<file path="src/rtl/arc4_key_search.sv">
// ARC4 key-search controller: launches one decrypt per candidate
// key and scans the plaintext for a fully printable message.
module arc4_key_search #(
  parameter logic [23:0] KEY_START = 24'h000000,
  parameter logic [23:0] KEY_STEP  = 24'h000001,
  parameter logic [23:0] KEY_LAST  = 24'hFFFFFF
) (
  input  logic        clk,
  input  logic        rst_n,
  input  logic        en,
  output logic        rdy,
  output logic [23:0] key,
  output logic        key_valid,
  output logic        arc4_en,
  input  logic        arc4_rdy,
  output logic        pt_chk_sel,
  output logic [7:0]  pt_chk_addr,
  input  logic [7:0]  pt_rddata
);

  typedef enum logic [3:0] {
    S_IDLE,
    S_LAUNCH,
    S_WAIT_LO,
    S_WAIT_HI,
    S_RD_LEN,
    S_LEN_WAIT,
    S_CHECK,
    S_NEXT,
    S_FOUND,
    S_EXHAUST
  } state_t;

  state_t      state;
  state_t      state_nx;
  logic [7:0]  len;
  logic [8:0]  idx;
  logic [24:0] key_sum;
  logic        exhaust;
  logic        printable;
  logic        last_byte;

  assign key_sum   = {1'b0, key} + {1'b0, KEY_STEP};
  assign exhaust   = key_sum > {1'b0, KEY_LAST};
  assign printable = (pt_rddata >= 8'h20) && (pt_rddata <= 8'h7E);
  assign last_byte = idx == {1'b0, len};

  // State register
  always_ff @(posedge clk or negedge rst_n) begin
    if (!rst_n) begin
      state <= S_IDLE;
    end else begin
      state <= state_nx;
    end
  end

  // Candidate key, result flag and scan bookkeeping
  always_ff @(posedge clk or negedge rst_n) begin
    if (!rst_n) begin
      key       <= KEY_START;
      key_valid <= 1'b0;
      len       <= 8'h00;
      idx       <= 9'd0;
    end else begin
      unique case (state)
        S_IDLE: begin
          if (en) begin
            key       <= KEY_START;
            key_valid <= 1'b0;
          end
        end
        S_LEN_WAIT: begin
          len <= pt_rddata;
          idx <= 9'd1;
        end
        S_CHECK: begin
          if (!last_byte) begin
            idx <= idx + 9'd1;
          end
        end
        S_NEXT: begin
          if (!exhaust) begin
            key <= key_sum[23:0];
          end
        end
        S_FOUND:   key_valid <= 1'b1;
        S_EXHAUST: key_valid <= 1'b0;
        default: ;
      endcase
    end
  end

  // Next state and Moore/Mealy outputs; reads are pipelined in CHECK
  always_comb begin
    state_nx    = state;
    rdy         = 1'b0;
    arc4_en     = 1'b0;
    pt_chk_sel  = 1'b0;
    pt_chk_addr = 8'h00;
    unique case (state)
      S_IDLE: begin
        rdy = 1'b1;
        if (en) begin
          state_nx = S_LAUNCH;
        end
      end
      S_LAUNCH: begin
        if (arc4_rdy) begin
          arc4_en  = 1'b1;
          state_nx = S_WAIT_LO;
        end
      end
      S_WAIT_LO: begin
        if (!arc4_rdy) begin
          state_nx = S_WAIT_HI;
        end
      end
      S_WAIT_HI: begin
        if (arc4_rdy) begin
          state_nx = S_RD_LEN;
        end
      end
      S_RD_LEN: begin
        pt_chk_sel = 1'b1;
        state_nx   = S_LEN_WAIT;
      end
      S_LEN_WAIT: begin
        pt_chk_sel  = 1'b1;
        pt_chk_addr = 8'd1;
        state_nx    = (pt_rddata == 8'h00) ? S_FOUND : S_CHECK;
      end
      S_CHECK: begin
        pt_chk_sel  = 1'b1;
        pt_chk_addr = last_byte ? idx[7:0] : idx[7:0] + 8'd1;
        if (!printable) begin
          state_nx = S_NEXT;
        end else if (last_byte) begin
          state_nx = S_FOUND;
        end
      end
      S_NEXT: begin
        state_nx = exhaust ? S_EXHAUST : S_LAUNCH;
      end
      S_FOUND:   state_nx = S_IDLE;
      S_EXHAUST: state_nx = S_IDLE;
      default:   state_nx = S_IDLE;
    endcase
  end

endmodule

</file>
<file path="config.mk">
export PLATFORM = ihp-sg13g2
export DESIGN_NAME = arc4_key_search
export DESIGN_NICKNAME = d
export VERILOG_FILES = /design/src/rtl/arc4_key_search.sv
export SDC_FILE = /design/constraint.sdc
export NUM_CORES = 1
export LEC_CHECK = 0
export BUFFER_PORTS_ARGS = -buffer_cell sg13g2_buf_2
export CORE_ASPECT_RATIO = 0.5
export CORE_MARGIN = 25
export CORE_UTILIZATION = 55
export DETAILED_ROUTE_END_ITERATION = 6
export GPL_TIMING_DRIVEN = 0
export PLACE_DENSITY = 0.78
export REMOVE_ABC_BUFFERS = 1
export SYNTH_ARGS = -nofsm -noshare
export SYNTH_HDL_FRONTEND = slang
export SYNTH_SLANG_ARGS = --single-unit
</file>
<file path="constraint.sdc">
create_clock -name clk -period 3.05 [get_ports clk]
set_input_delay 0.1525 -clock clk [delete_from_list [all_inputs] [get_ports clk]]
set_output_delay 0.1525 -clock clk [all_outputs]
set_load 0.1 [all_outputs]
</file>
; ---- Word level (Yosys, flattened, before mapping)
; Index checks and enable logic that the tools add are counted.
[op_classes]
addsub = 3
magnitude_cmp = 3
eq_ne = 17
n_mux = 22
reduce_logical = 11
[ops]
columns = cell, n
row1 = two-way mux 24 bit, 2
row2 = case mux 24 bit (2 select lines), 1
row3 = two-way mux 4 bit, 8
row4 = case mux 4 bit (8 select lines), 1
row5 = adder 24 x 1 -> 25 bit (second input constant), 1
row6 = > comparator 25 x 24 -> 1 bit (second input constant), 1
row7 = case mux 9 bit (2 select lines), 1
row8 = equality test 4 x 3 -> 1 bit (second input constant), 4
row9 = case mux 8 bit (2 select lines), 1
row10 = != test 2 bit (second input constant), 6
row11 = adder 9 x 1 -> 9 bit (second input constant), 1
row12 = equality test 9 x 8 -> 1 bit, 1
row13 = two-way mux 9 bit, 1
row14 = adder 8 x 1 -> 8 bit (second input constant), 1
row15 = equality test 4 x 2 -> 1 bit (second input constant), 2
row16 = equality test 4 bit (second input constant), 2
row17 = greater-or-equal comparator 8 x 6 -> 1 bit (second input constant), 1
row18 = <= comparator 8 x 7 -> 1 bit (second input constant), 1
row19 = logical NOT 8 bit, 1
row20 = two-way mux 8 bit, 1
row21 = two-way mux 1 bit, 5
row22 = AND reduction 5 bit, 1
row23 = equality test 4 x 1 -> 1 bit (second input constant), 1
row24 = logical NOT 4 bit, 1
row25 = 8 further kinds, 10
[totals]
ff_bits = 46
in_bits = 12
word_cells = 61

; ---- Logic depth before layout (Yosys ltp)
; Gate-level depths: netlist of run 1.
[depth]
word_depth = 4
mapped_depth = 9

; ---- Least setup slack after synthesis of run 1
; Ideal clock, no wire load.
[synth_timing]
path_kind = register to register
start = reg state[2]
end = reg key[16]
t_arrival_ns = 2.386
required_time_ns = 2.904
slack_ns = 0.518
path_stages_with_launch = 7
path_cell_list = dfrbpq_1 -> buf_8 -> nor4_1 -> a22oi_1 -> buf_2 -> nor3_1 -> a21oi_1
[synth_between]
elab_chain_len = 3
elab_cells_between_ends = 7
cone_classes = 3 x eq/ne / 1 x mux / 3 x reduce/logical
[synth_lines]
columns = element, line
row1 = start: declaration, 34  ; state_t state;
row2 = start signal: assignment, 53  ; state <= state_nx;
row3 = equality test 4 x 3 -> 1 bit or logical NOT 4 bit (tied branches), 65  ; unique case (state)
row4 = != test 2 bit (no source line) or nonzero test 2 bit (tied branches), -
row5 = AND reduction 3 bit (no source line), -
row6 = end signal: assignment, 83  ; key <= key_sum[23:0];
row7 = end: declaration, 12  ; output logic [23:0] key,
; Parallel ways exist; a longest one is shown, timed or not.
; A chain may end at the register's enable or synchronous reset.

; ---- Worst setup path in the final report of run 1
[layout_timing]
start = reg idx[2]
end = out pt_chk_addr[0]
[layout_between]
elab_chain_len = 3
[layout_lines]
columns = element, line
row1 = start: declaration, 37  ; logic [8:0] idx;
row2 = start signal: assignment, 78  ; idx <= idx + 9'd1;
row3 = equality test 9 x 8 -> 1 bit, 46  ; assign last_byte = idx == {1'b0, len};
row4 = two-way mux 8 bit, 134  ; pt_chk_addr = last_byte ? idx[7:0] : idx[7:0] + 8'd1;
row5 = case mux 8 bit (2 select lines), 100  ; unique case (state)
row6 = end: declaration, 17  ; output logic [7:0] pt_chk_addr,
; No other way between the ends.

==> results.json, run 1 <==
{
  "clk_pin_slew_worst_paths_ns": 0.05,
  "crit_path_start_kind": "flop",
  "power_leakage_nw": 211.3,
  "grt_pass1_wl_um": 18510,
  "antenna_cells": 0,
  "r2r_start": "state[1]",
  "nFillCells": 446,
  "slew_headroom_pct": 85.49,
  "status": "finished, final reports clean",
  "wl_metal4_um": 769,
  "cts_sinks": 46,
  "drv_fanout": 0,
  "grt.total_usage_pct": 7.033,
  "rows": 17,
  "r2r-end": "key[22]",
  "vdd_drop_max_v": 0.003983,
  "worstPathArrival_ns": 1.92,
  "worst-r2r-setup-slack_ns": 1.21,
  "fmax_ghz": 0.4816,
  "yosysSeqAreaShare_pct": 42.74,
  "final_common_cell": "buf_2",
  "synth_area_sq_um": 5273,
  "setup_tns_ns": 0,
  "utilization_pct": 66.84,
  "power_mw": 2.249,
  "overflow": 0,
  "ff2ff_path_depth": 9,
  "routed_wl_um": 11640,
  "cts_setup_buffers": 0,
  "via_count": 3019,
  "min_delay_path_depth": 2,
  "cts_resized": 0,
  "syn_inst": 355,
  "final_cell_mix": "47 x buf_2, 46 x dfrbpq_1, 41 x o21ai_1, 38 x buf_1, 35 x a21oi_1",
  "cts.path.max_buffers": 2,
  "die-area_sq_um": 22470,
  "hold_viol": 0,
  "drt_drc_violations_left": 0,
  "cts_tree": "done",
  "synth_warnings": 1,
  "metal3_length_um": 4826,
  "detail_route.wl_per_cell_um": 26.88,
  "syn_to_final_growth_pct": 12.22,
  "setup_viol": 0,
  "hold_buffers": 0,
  "hpwl_um": 8996,
  "core_sq_um": 8852,
  "slew_violations": 0,
  "drt_iter0_drc": 377,
  "ys_ff_latch": 46,
  "grt_pass1_vias": 2834,
  "synth_area_leaders": "dfrbpq_1 43%, o21ai_1 7.1%, a21oi_1 6.0%",
  "antenna_found_initial": 0,
  "multiInputGateArea_sq_um": 2673,
  "synth_top_area_share_pct": 42.74,
  "synth_top_cell_by_area": "dfrbpq_1",
  "synth_area_per_cell_sq_um": 14.85,
  "num_tap_cells": 0,
  "skew_ns": 0.007335,
  "cts_max_level": 3,
  "endpoint": "pt_chk_addr[0]",
  "drive_gt1_share_pct": 14.09,
  "insertion_delay_ns": 0.24,
  "worst_pin_slew_ns": 0.3639,
  "drv_cap": 0,
  "fin_area_sq_um": 5917,
  "port_buffers": 47,
  "place_ws_ns": 1.244,
  "wl_metal2_um": 6022,
  "chipHeight_um": 119.2,
  "power_density_nw_per_um2": 380.1,
  "hp-class": "in2reg",
  "dieWidth_um": 188.5,
  "worst_slack_ns": 0.9736,
  "root_buffer": "buf_4",
  "gp_congestion": 0.5160,
  "dpl-instance-area_sq_um": 5775,
  "period_share_pct": 68.08,
  "vias_per_cell": 6.972,
  "drt_pre_antenna_iters": 4,
  "end_kind": "output port",
  "register_area_sq_um": 2253,
  "min_period_ns": 2.076,
  "antenna_left": 0,
  "synth_cell_types": 32,
  "critPathLaunch": "idx[2]",
  "holdCritStartpoint": "en",
  "critPathMaxFanout": 8,
  "cp.required_ns": 2.90,
  "cts_buffers": 9,
  "grt_setup_unrepaired": "false",
  "grt_max_degree": 9,
  "fin_nets": 445,
  "crit_type": "reg2out",
  "start_util_pct": 59.56,
  "io_pins": 48
}
area by class of cell:
cell class	count	area share [%]
flip-flops and latches	46	38.09
clock buffers	9	2.208
multi-input cells	264	45.17
clock inverters	2	0.1840
inverters	27	2.484
repair buffers	85	11.87
how the worst min path moves through the flow:
stage	endpoint
2_1_floorplan	key[23]
3_3_place_gp	key_valid
3_5_place_dp	key_valid
4_1_cts	key[23]
5_1_grt	key[23]
6_report	key[23]
critical path: stages, from the launching register on:
cell and delay (ns):
dfrbpq_1 0.28, xnor2_1 0.13, nand4_1 0.20, nor4_2 0.12, buf_1 0.14, buf_1 0.16
buf_1 0.20, xnor2_1 0.10, o21ai_1 0.10, buf_2 0.24
metal layers:
layer	vias up	GRT usage, %	share of wire, %
Metal5	-	0	0.20
Metal1	1479	-	-
Metal4	2	0.4621	6.6
Metal3	160	9.775	41
Metal2	1378	19.17	52
flip-flops by register name, indices dropped and copies added (netlist names):
name and count:
key_valid 1, key 24, state 4, idx 9, len 8
synthesized netlist by cell type, drive strengths merged:
cell	n
a21o	1
and3	6
a22oi	13
dfrbpq	46
inv	27
nand2	26
xor2	2
o21ai	41
nand3	25
mux2	9
and4	7
nor4	6
nand2b	4
buf	18
nand3b	7
a21oi	35
nor2b	6
xnor2	8
nor2	18
or2	3
nor3	13
a221oi	3
or4	3
nand4	18
and2	10
cell families after synthesis:
group	synth area share (%)
AOI/OAI and AO/OA	16.82
and+or+nand+nor	28.01
xor gates and xnor gates	2.753
buffers and inverters	6.573
DFF	42.74
muxes	3.097
through the flow:
step,hold slack [ns],cells
final,0.06543,433
after global routing,0.04440,433
after CTS,0.06167,433
after detailed placement,0.2853,422
after global placement,0.2709,384
after floorplan,0.2248,337
power breakdown:
part           switching, mW  total, mW  internal [mW]
clock                  0.130      0.240          0.110
sequential             0.114       1.16           1.04
combinational          0.622      0.850          0.228
Power figures use the tool's default switching activity.
==> run 2: changes to the inputs <==
==> constraint.sdc (replaced) <==
create_clock -name clk -period 2 [get_ports clk]
set_input_delay 0.1 -clock clk [delete_from_list [all_inputs] [get_ports clk]]
set_output_delay 0.1 -clock clk [all_outputs]
set_load 0.1 [all_outputs]
==> run 2 against run 1 <==
Effect of this change: first-iteration DRC count is 4.2% lower; sequential power rose by 53%; critical path depth decreased by 1; die area unchanged; via count increased by 0.26%; sequential share of layout area is 0.17 points lower; wire length decreased by 0.34%; flip-flop and latch count is the same; combinational power grew 53%.
==> results.json, run 2 (synthesis results as in run 1) <==
{
  "status": "finished, final reports clean",
  "worstPathArrival_ns": 1.75,
  "overflow": 0,
  "drt_iter0_drc": 361,
  "swShare_pct": 38.43,
  "critPathMaxFanout": 8,
  "cts_max_level": 3,
  "rows": 17,
  "syn_to_final_growth_pct": 12.90,
  "max_flop_register": "key",
  "hpwl_um": 8996,
  "placed_cells": 422,
  "routed_wl_um": 11600,
  "drt_drc_violations_left": 0,
  "cp.required_ns": 1.90,
  "power_density_nw_per_um2": 577.6,
  "drv_fanout": 0,
  "io_pins": 48,
  "num_tap_cells": 0,
  "antenna_found_initial": 0,
  "power_leakage_nw": 210.1,
  "pwr-share-seq_pct": 51.5,
  "dieWidth_um": 188.5,
  "vdd_drop_max_v": 0.006077,
  "root_buffer": "buf_4",
  "wl_metal4_um": 831,
  "chipHeight_um": 119.2,
  "grt_pass1_wl_um": 18510,
  "fin_nets": 445,
  "grt.total_usage_pct": 7.033,
  "vias_per_cell": 6.991,
  "slew_headroom_pct": 86.36,
  "core_sq_um": 8852,
  "drv_cap": 0,
  "period_share_pct": 92.60,
  "slew_violations": 0,
  "combinationalPowerShare_pct": 37.8,
  "port_buffers": 47,
  "worst_pin_slew_ns": 0.3421,
  "skew_ns": 0.007975,
  "grt_setup_unrepaired": "false",
  "setup_viol": 0,
  "crit_path_start_kind": "flop",
  "clkPwrFrac_pct": 10.7,
  "setup_tns_ns": 0,
  "drt_pre_antenna_iters": 4,
  "grt_pass1_vias": 2834,
  "fmax_ghz": 0.5400,
  "die-area_sq_um": 22470,
  "largestRegisters": "key: 24 flops, idx: 9 flops, len: 8 flops",
  "gp_congestion": 0.5160,
  "antenna_left": 0,
  "end_kind": "output port",
  "p_int_mw": 2.117,
  "grt_max_degree": 9,
  "nFillCells": 445,
  "hp-class": "in2reg",
  "cts.path.max_buffers": 2,
  "wl_metal2_um": 5942,
  "min_period_ns": 1.852,
  "cts_sinks": 46,
  "cts_buffers": 9,
  "cts_tree": "done",
  "instances_no_fill": 433,
  "hold_viol": 0,
  "antenna_cells": 0,
  "clk_pin_slew_worst_paths_ns": 0.04,
  "cts_setup_buffers": 0,
  "metal3_length_um": 4804,
  "final_cell_mix": "44 x buf_2, 44 x dfrbpq_1, 41 x o21ai_1, 36 x buf_1, 35 x a21oi_1",
  "via_count": 3027,
  "crit_type": "reg2out",
  "power.net_switching_mw": 1.321,
  "detail_route.wl_per_cell_um": 26.79,
  "largest_reg_flops": 24,
  "drive_gt1_share_pct": 14.78,
  "start_util_pct": 59.56,
  "insertion_delay_ns": 0.24
}
[run 2: final timing paths]
check                        startpoint             end  slack, ns  cells after the start
setup / recovery                 idx[0]  pt_chk_addr[0]       0.15                      8
hold / removal             pt_rddata[5]          len[5]       0.06                      3
min in group asynchronous         rst_n         key[19]       0.32                      2
hold reg to reg               key_valid       key_valid       0.30                      2
setup reg to reg               state[1]         key[22]       0.16                      9
max in group asynchronous         rst_n          key[7]       1.41                      3
[run 2: through the flow]
stage / instance area, sq um / power, mW / util [%] / hold WS, ns / setup WS, ns
floorplan: 5073 / 2.706 / - / 0.1723 / -0.8435
global placement: 5499 / 2.961 / 62.12 / 0.2653 / -0.07439
detailed placement: 5775 / 3.073 / 65.24 / 0.2697 / 0.1944
CTS: 5924 / 3.439 / 66.92 / 0.009172 / 0.06217
global route: 5953 / 3.593 / 67.25 / 0.04634 / 0.005838
finish: 5953 / 3.439 / 67.25 / 0.06274 / 0.1480
[run 2: layout make-up]
class                   instances  area [sq um]  area share [%]
multi-input cells             264          2673           44.89
flip-flops and latches         46          2257           37.92
repair buffers                 85         734.8           12.34
inverters                      27         147.0           2.469
clock buffers                   9         130.6           2.194
clock inverters                 2         10.89          0.1829
[run 2: worst max-delay path: stages (launching register included)]
cell and delay [ns]:
dfrbpq_1 0.27, xnor2_1 0.13, nand4_1 0.19, nor4_2 0.12
buf_1 0.22, buf_2 0.18, xnor2_1 0.09, o21ai_1 0.11
buf_4 0.20
[run 2: repair_timing]
action,CTS,global route
hold endpoints to repair,0,1
hold buffers,0,1
resized for setup,2,5
pin swaps,0,0
setup endpoints to repair,2,5
[run 2: power groups by stage]
| stage | Combinational [mW] | Clock, mW | Sequential, mW |
|---|---|---|---|
| 6_report | 1.30 | 0.367 | 1.77 |
| 3_3_place_gp | 1.14 | 0 | 1.82 |
| 2_1_floorplan | 0.543 | 0 | 2.16 |
| 4_1_cts | 1.30 | 0.377 | 1.77 |
| 5_1_grt | 1.38 | 0.414 | 1.80 |
| 3_5_place_dp | 1.29 | 0 | 1.78 |
[run 2: routing by layer]
layer,track usage [%],part of all wire (%)
Metal2,19.17,51
Metal3,9.775,41
Metal4,0.4621,7.2
Metal5,0,0.20
==> run 3: changes to the inputs <==
--- a/config.mk
+++ b/config.mk
@@ -5,13 +5,14 @@
 export SDC_FILE = /design/constraint.sdc
 export NUM_CORES = 1
 export LEC_CHECK = 0
+export ABC_AREA = 1
 export BUFFER_PORTS_ARGS = -buffer_cell sg13g2_buf_2
 export CORE_ASPECT_RATIO = 0.5
 export CORE_MARGIN = 25
 export CORE_UTILIZATION = 55
 export DETAILED_ROUTE_END_ITERATION = 6
 export GPL_TIMING_DRIVEN = 0
-export PLACE_DENSITY = 0.78
+export PLACE_DENSITY = 0.79
 export REMOVE_ABC_BUFFERS = 1
 export SYNTH_ARGS = -nofsm -noshare
 export SYNTH_HDL_FRONTEND = slang
==> run 3 against run 2 <==
Effect of this change: sequential share of layout area grew 0.19 points; wire length shrank 10%; die area shrank 1.9%; via count shrank 10%; flip-flop and latch count is the same; fmax shrank 1.6%; sequential power shrank 16%; critical path type is now reg2reg.
==> results.json, run 3 <==
{
  "synth_area_leaders": "dfrbpq_1 44%, nand2_2 8.7%, inv_1 6.5%",
  "vdd_drop_max_v": 0.007571,
  "drt_iter0_drc": 182,
  "hp-class": "in2reg",
  "cp.required_ns": 2.11,
  "dieWidth_um": 186.5,
  "grt.total_usage_pct": 6.565,
  "critPathMaxFanout": 6,
  "slew_violations": 0,
  "rows": 17,
  "cts_max_level": 3,
  "crit_type": "reg2reg",
  "cts_buffers": 9,
  "r2r-end": "key[10]",
  "min_to": "len[0]",
  "drt_drc_violations_left": 0,
  "synth_most_common_cell": "inv_1",
  "start_util_pct": 58.68,
  "die-area_sq_um": 22050,
  "grt_setup_unrepaired": "true",
  "antenna_cells": 0,
  "syn_inst": 367,
  "setup_tns_ns": 0,
  "yosysSeqAreaShare_pct": 44.00,
  "combinationalPowerShare_pct": 28.2,
  "slew_headroom_pct": 88.42,
  "synth_area_per_cell_sq_um": 13.96,
  "ff2ff_path_depth": 14,
  "routed_wl_um": 10420,
  "overflow": 0,
  "grt_max_degree": 9,
  "utilization_pct": 67.97,
  "min_period_ns": 1.882,
  "p_int_mw": 1.815,
  "fmax_ghz": 0.5313,
  "detail_route.wl_per_cell_um": 22.59,
  "final_cell_mix": "62 x inv_1, 51 x buf_2, 43 x nand2_1, 42 x nand2_2, 42 x dfrbpq_1",
  "grt_pass1_wl_um": 16740,
  "worstPathArrival_ns": 2.00,
  "end_kind": "flop",
  "power_mw": 2.575,
  "synth_warnings": 1,
  "grt_pass1_vias": 2664,
  "skew_ns": 0.006442,
  "synth_top_flop_cell": "dfrbpq_1",
  "power.net_switching_mw": 0.7602,
  "final_common_cell": "inv_1",
  "setup_viol": 0,
  "chipHeight_um": 118.2,
  "wl_metal2_um": 5665,
  "power_density_nw_per_um2": 434.1,
  "hold_buffers": 0,
  "worst_pin_slew_ns": 0.2903,
  "core_sq_um": 8729,
  "power_leakage_nw": 205.7,
  "syn_to_final_growth_pct": 15.83,
  "clk_pin_slew_worst_paths_ns": 0.05,
  "largestRegisters": "key: 24 flops, idx: 9 flops, len: 8 flops",
  "wl_metal4_um": 468,
  "ys_ff_latch": 46,
  "worst_slack_ns": 0.1177,
  "insertion_delay_ns": 0.23,
  "antenna_found_initial": 0,
  "holdCritStartpoint": "pt_rddata[0]",
  "metal3_length_um": 4280,
  "vias_per_cell": 5.887,
  "synth_top_area_share_pct": 44.00,
  "gp_congestion": 0.5047,
  "num_tap_cells": 0,
  "drv_cap": 0,
  "min_delay_path_depth": 3,
  "period_share_pct": 94.11,
  "place_ws_ns": -0.3407,
  "largest_reg_flops": 24,
  "pwr-share-seq_pct": 57.5,
  "drt_pre_antenna_iters": 4,
  "status": "finished, final reports clean",
  "synth_cell_types": 23,
  "clkPwrFrac_pct": 14.4,
  "port_buffers": 47,
  "swShare_pct": 29.52,
  "synth_top_cell_by_area": "dfrbpq_1",
  "drive_gt1_share_pct": 25.60,
  "io_pins": 48,
  "synth_area_sq_um": 5122,
  "drv_fanout": 0,
  "hpwl_um": 7957,
  "worst-r2r-setup-slack_ns": 0.12,
  "r2r_start": "key[1]",
  "max_flop_register": "key",
  "root_buffer": "buf_4",
  "antenna_left": 0,
  "hold_viol": 0,
  "fin_nets": 473,
  "crit_path_start_kind": "flop",
  "cts.path.max_buffers": 2,
  "cts_sinks": 46,
  "via_count": 2714,
  "netlist_top_cells_count": "61 x inv_1, 46 x dfrbpq_1, 44 x nand2_1, 41 x nand2_2, 35 x nand3_1",
  "cts_tree": "done"
}
[run 3: cell count changes after synthesis, sizes merged, moves of 7 or more]
cell / previous run / this run
a22oi: 13 / 0
o21ai: 41 / 26
nor2: 18 / 27
inv: 27 / 61
nand3: 25 / 35
and2: 10 / 0
and4: 7 / 0
mux2: 9 / 2
nand4: 18 / 5
nand2: 26 / 85
buf: 18 / 9
a21oi: 35 / 25
[run 3: final cells by class]
class,count,area (sq um)
Multi-Input combinational cell,251,2390
Sequential cell,46,2261
Clock inverter,2,10.89
Inverter,61,333.9
Timing Repair Buffer,92,807.4
Fill cell,446,2796
Clock buffer,9,130.6
[run 3: how the worst max path moves through the flow]
stage	cells after the start	from	to	slack (ns)
after detailed placement	14	key[0]	key[22]	-0.34
after CTS	13	key[0]	key[12]	0.03
after global routing	14	key[1]	key[14]	-0.05
final	14	key[1]	key[10]	0.12
after global placement	9	state[2]	key[22]	-0.44
after floorplan	12	key[2]	key[22]	-0.40
[run 3: worst max-delay path, stage by stage (launching register included)]
cell	delay, ns
dfrbpq_2	0.20
nand2_2	0.07
nor3_2	0.11
nand4_1	0.11
buf_2	0.11
nor3_2	0.09
nand3_1	0.14
nor3_2	0.13
nand3_1	0.14
nor3_2	0.14
nand3_1	0.11
nand3_1	0.16
buf_4	0.17
nand2_2	0.05
nand2_2	0.03
[run 3: kinds of logic after synthesis]
| kind of cell | share of synthesized area, % |
|---|---|
| AOI/OAI and AO/OA | 9.033 |
| xor gates and xnor gates | 3.684 |
| buffers and inverters | 9.564 |
| DFF | 44.00 |
| muxes | 0.7085 |
| and+or+nand+nor | 33.01 |
[run 3: timing repair]
| item | CTS | global route |
|---|---|---|
| pin swaps | 6 | 11 |
| endpoints found under the setup margin | 24 | 35 |
| setup buffers | 9 | 14 |
| resized for setup | 8 | 12 |
[run 3: power groups by stage]
| stage | clock (mW) | combinational [mW] | sequential [mW] |
|---|---|---|---|
| after global routing | 0.422 | 0.794 | 1.49 |
| after CTS | 0.384 | 0.698 | 1.48 |
| after floorplan | 0 | 0.427 | 1.52 |
| after detailed placement | 0 | 0.642 | 1.50 |
| after global placement | 0 | 0.582 | 1.49 |
| final | 0.370 | 0.725 | 1.48 |
[run 3: layer usage]
metal / GRT usage, % / up-vias / share of wire, %
Metal1: - / 1409 / -
Metal2: 17.24 / 1222 / 54
Metal3: 9.645 / 83 / 41
Metal4: 0.2436 / 0 / 4.5
Metal5: 0 / - / 0
[run 3: metrics by stage]
stage / area [sq um] / instances / hold WS [ns]
after floorplan: 4964 / 358 / 0.1970
final: 5933 / 461 / 0.05658
after global routing: 5933 / 461 / 0.03854
after CTS: 5797 / 447 / 0.03708
after global placement: 5391 / 405 / 0.2836
after detailed placement: 5558 / 428 / 0.2921
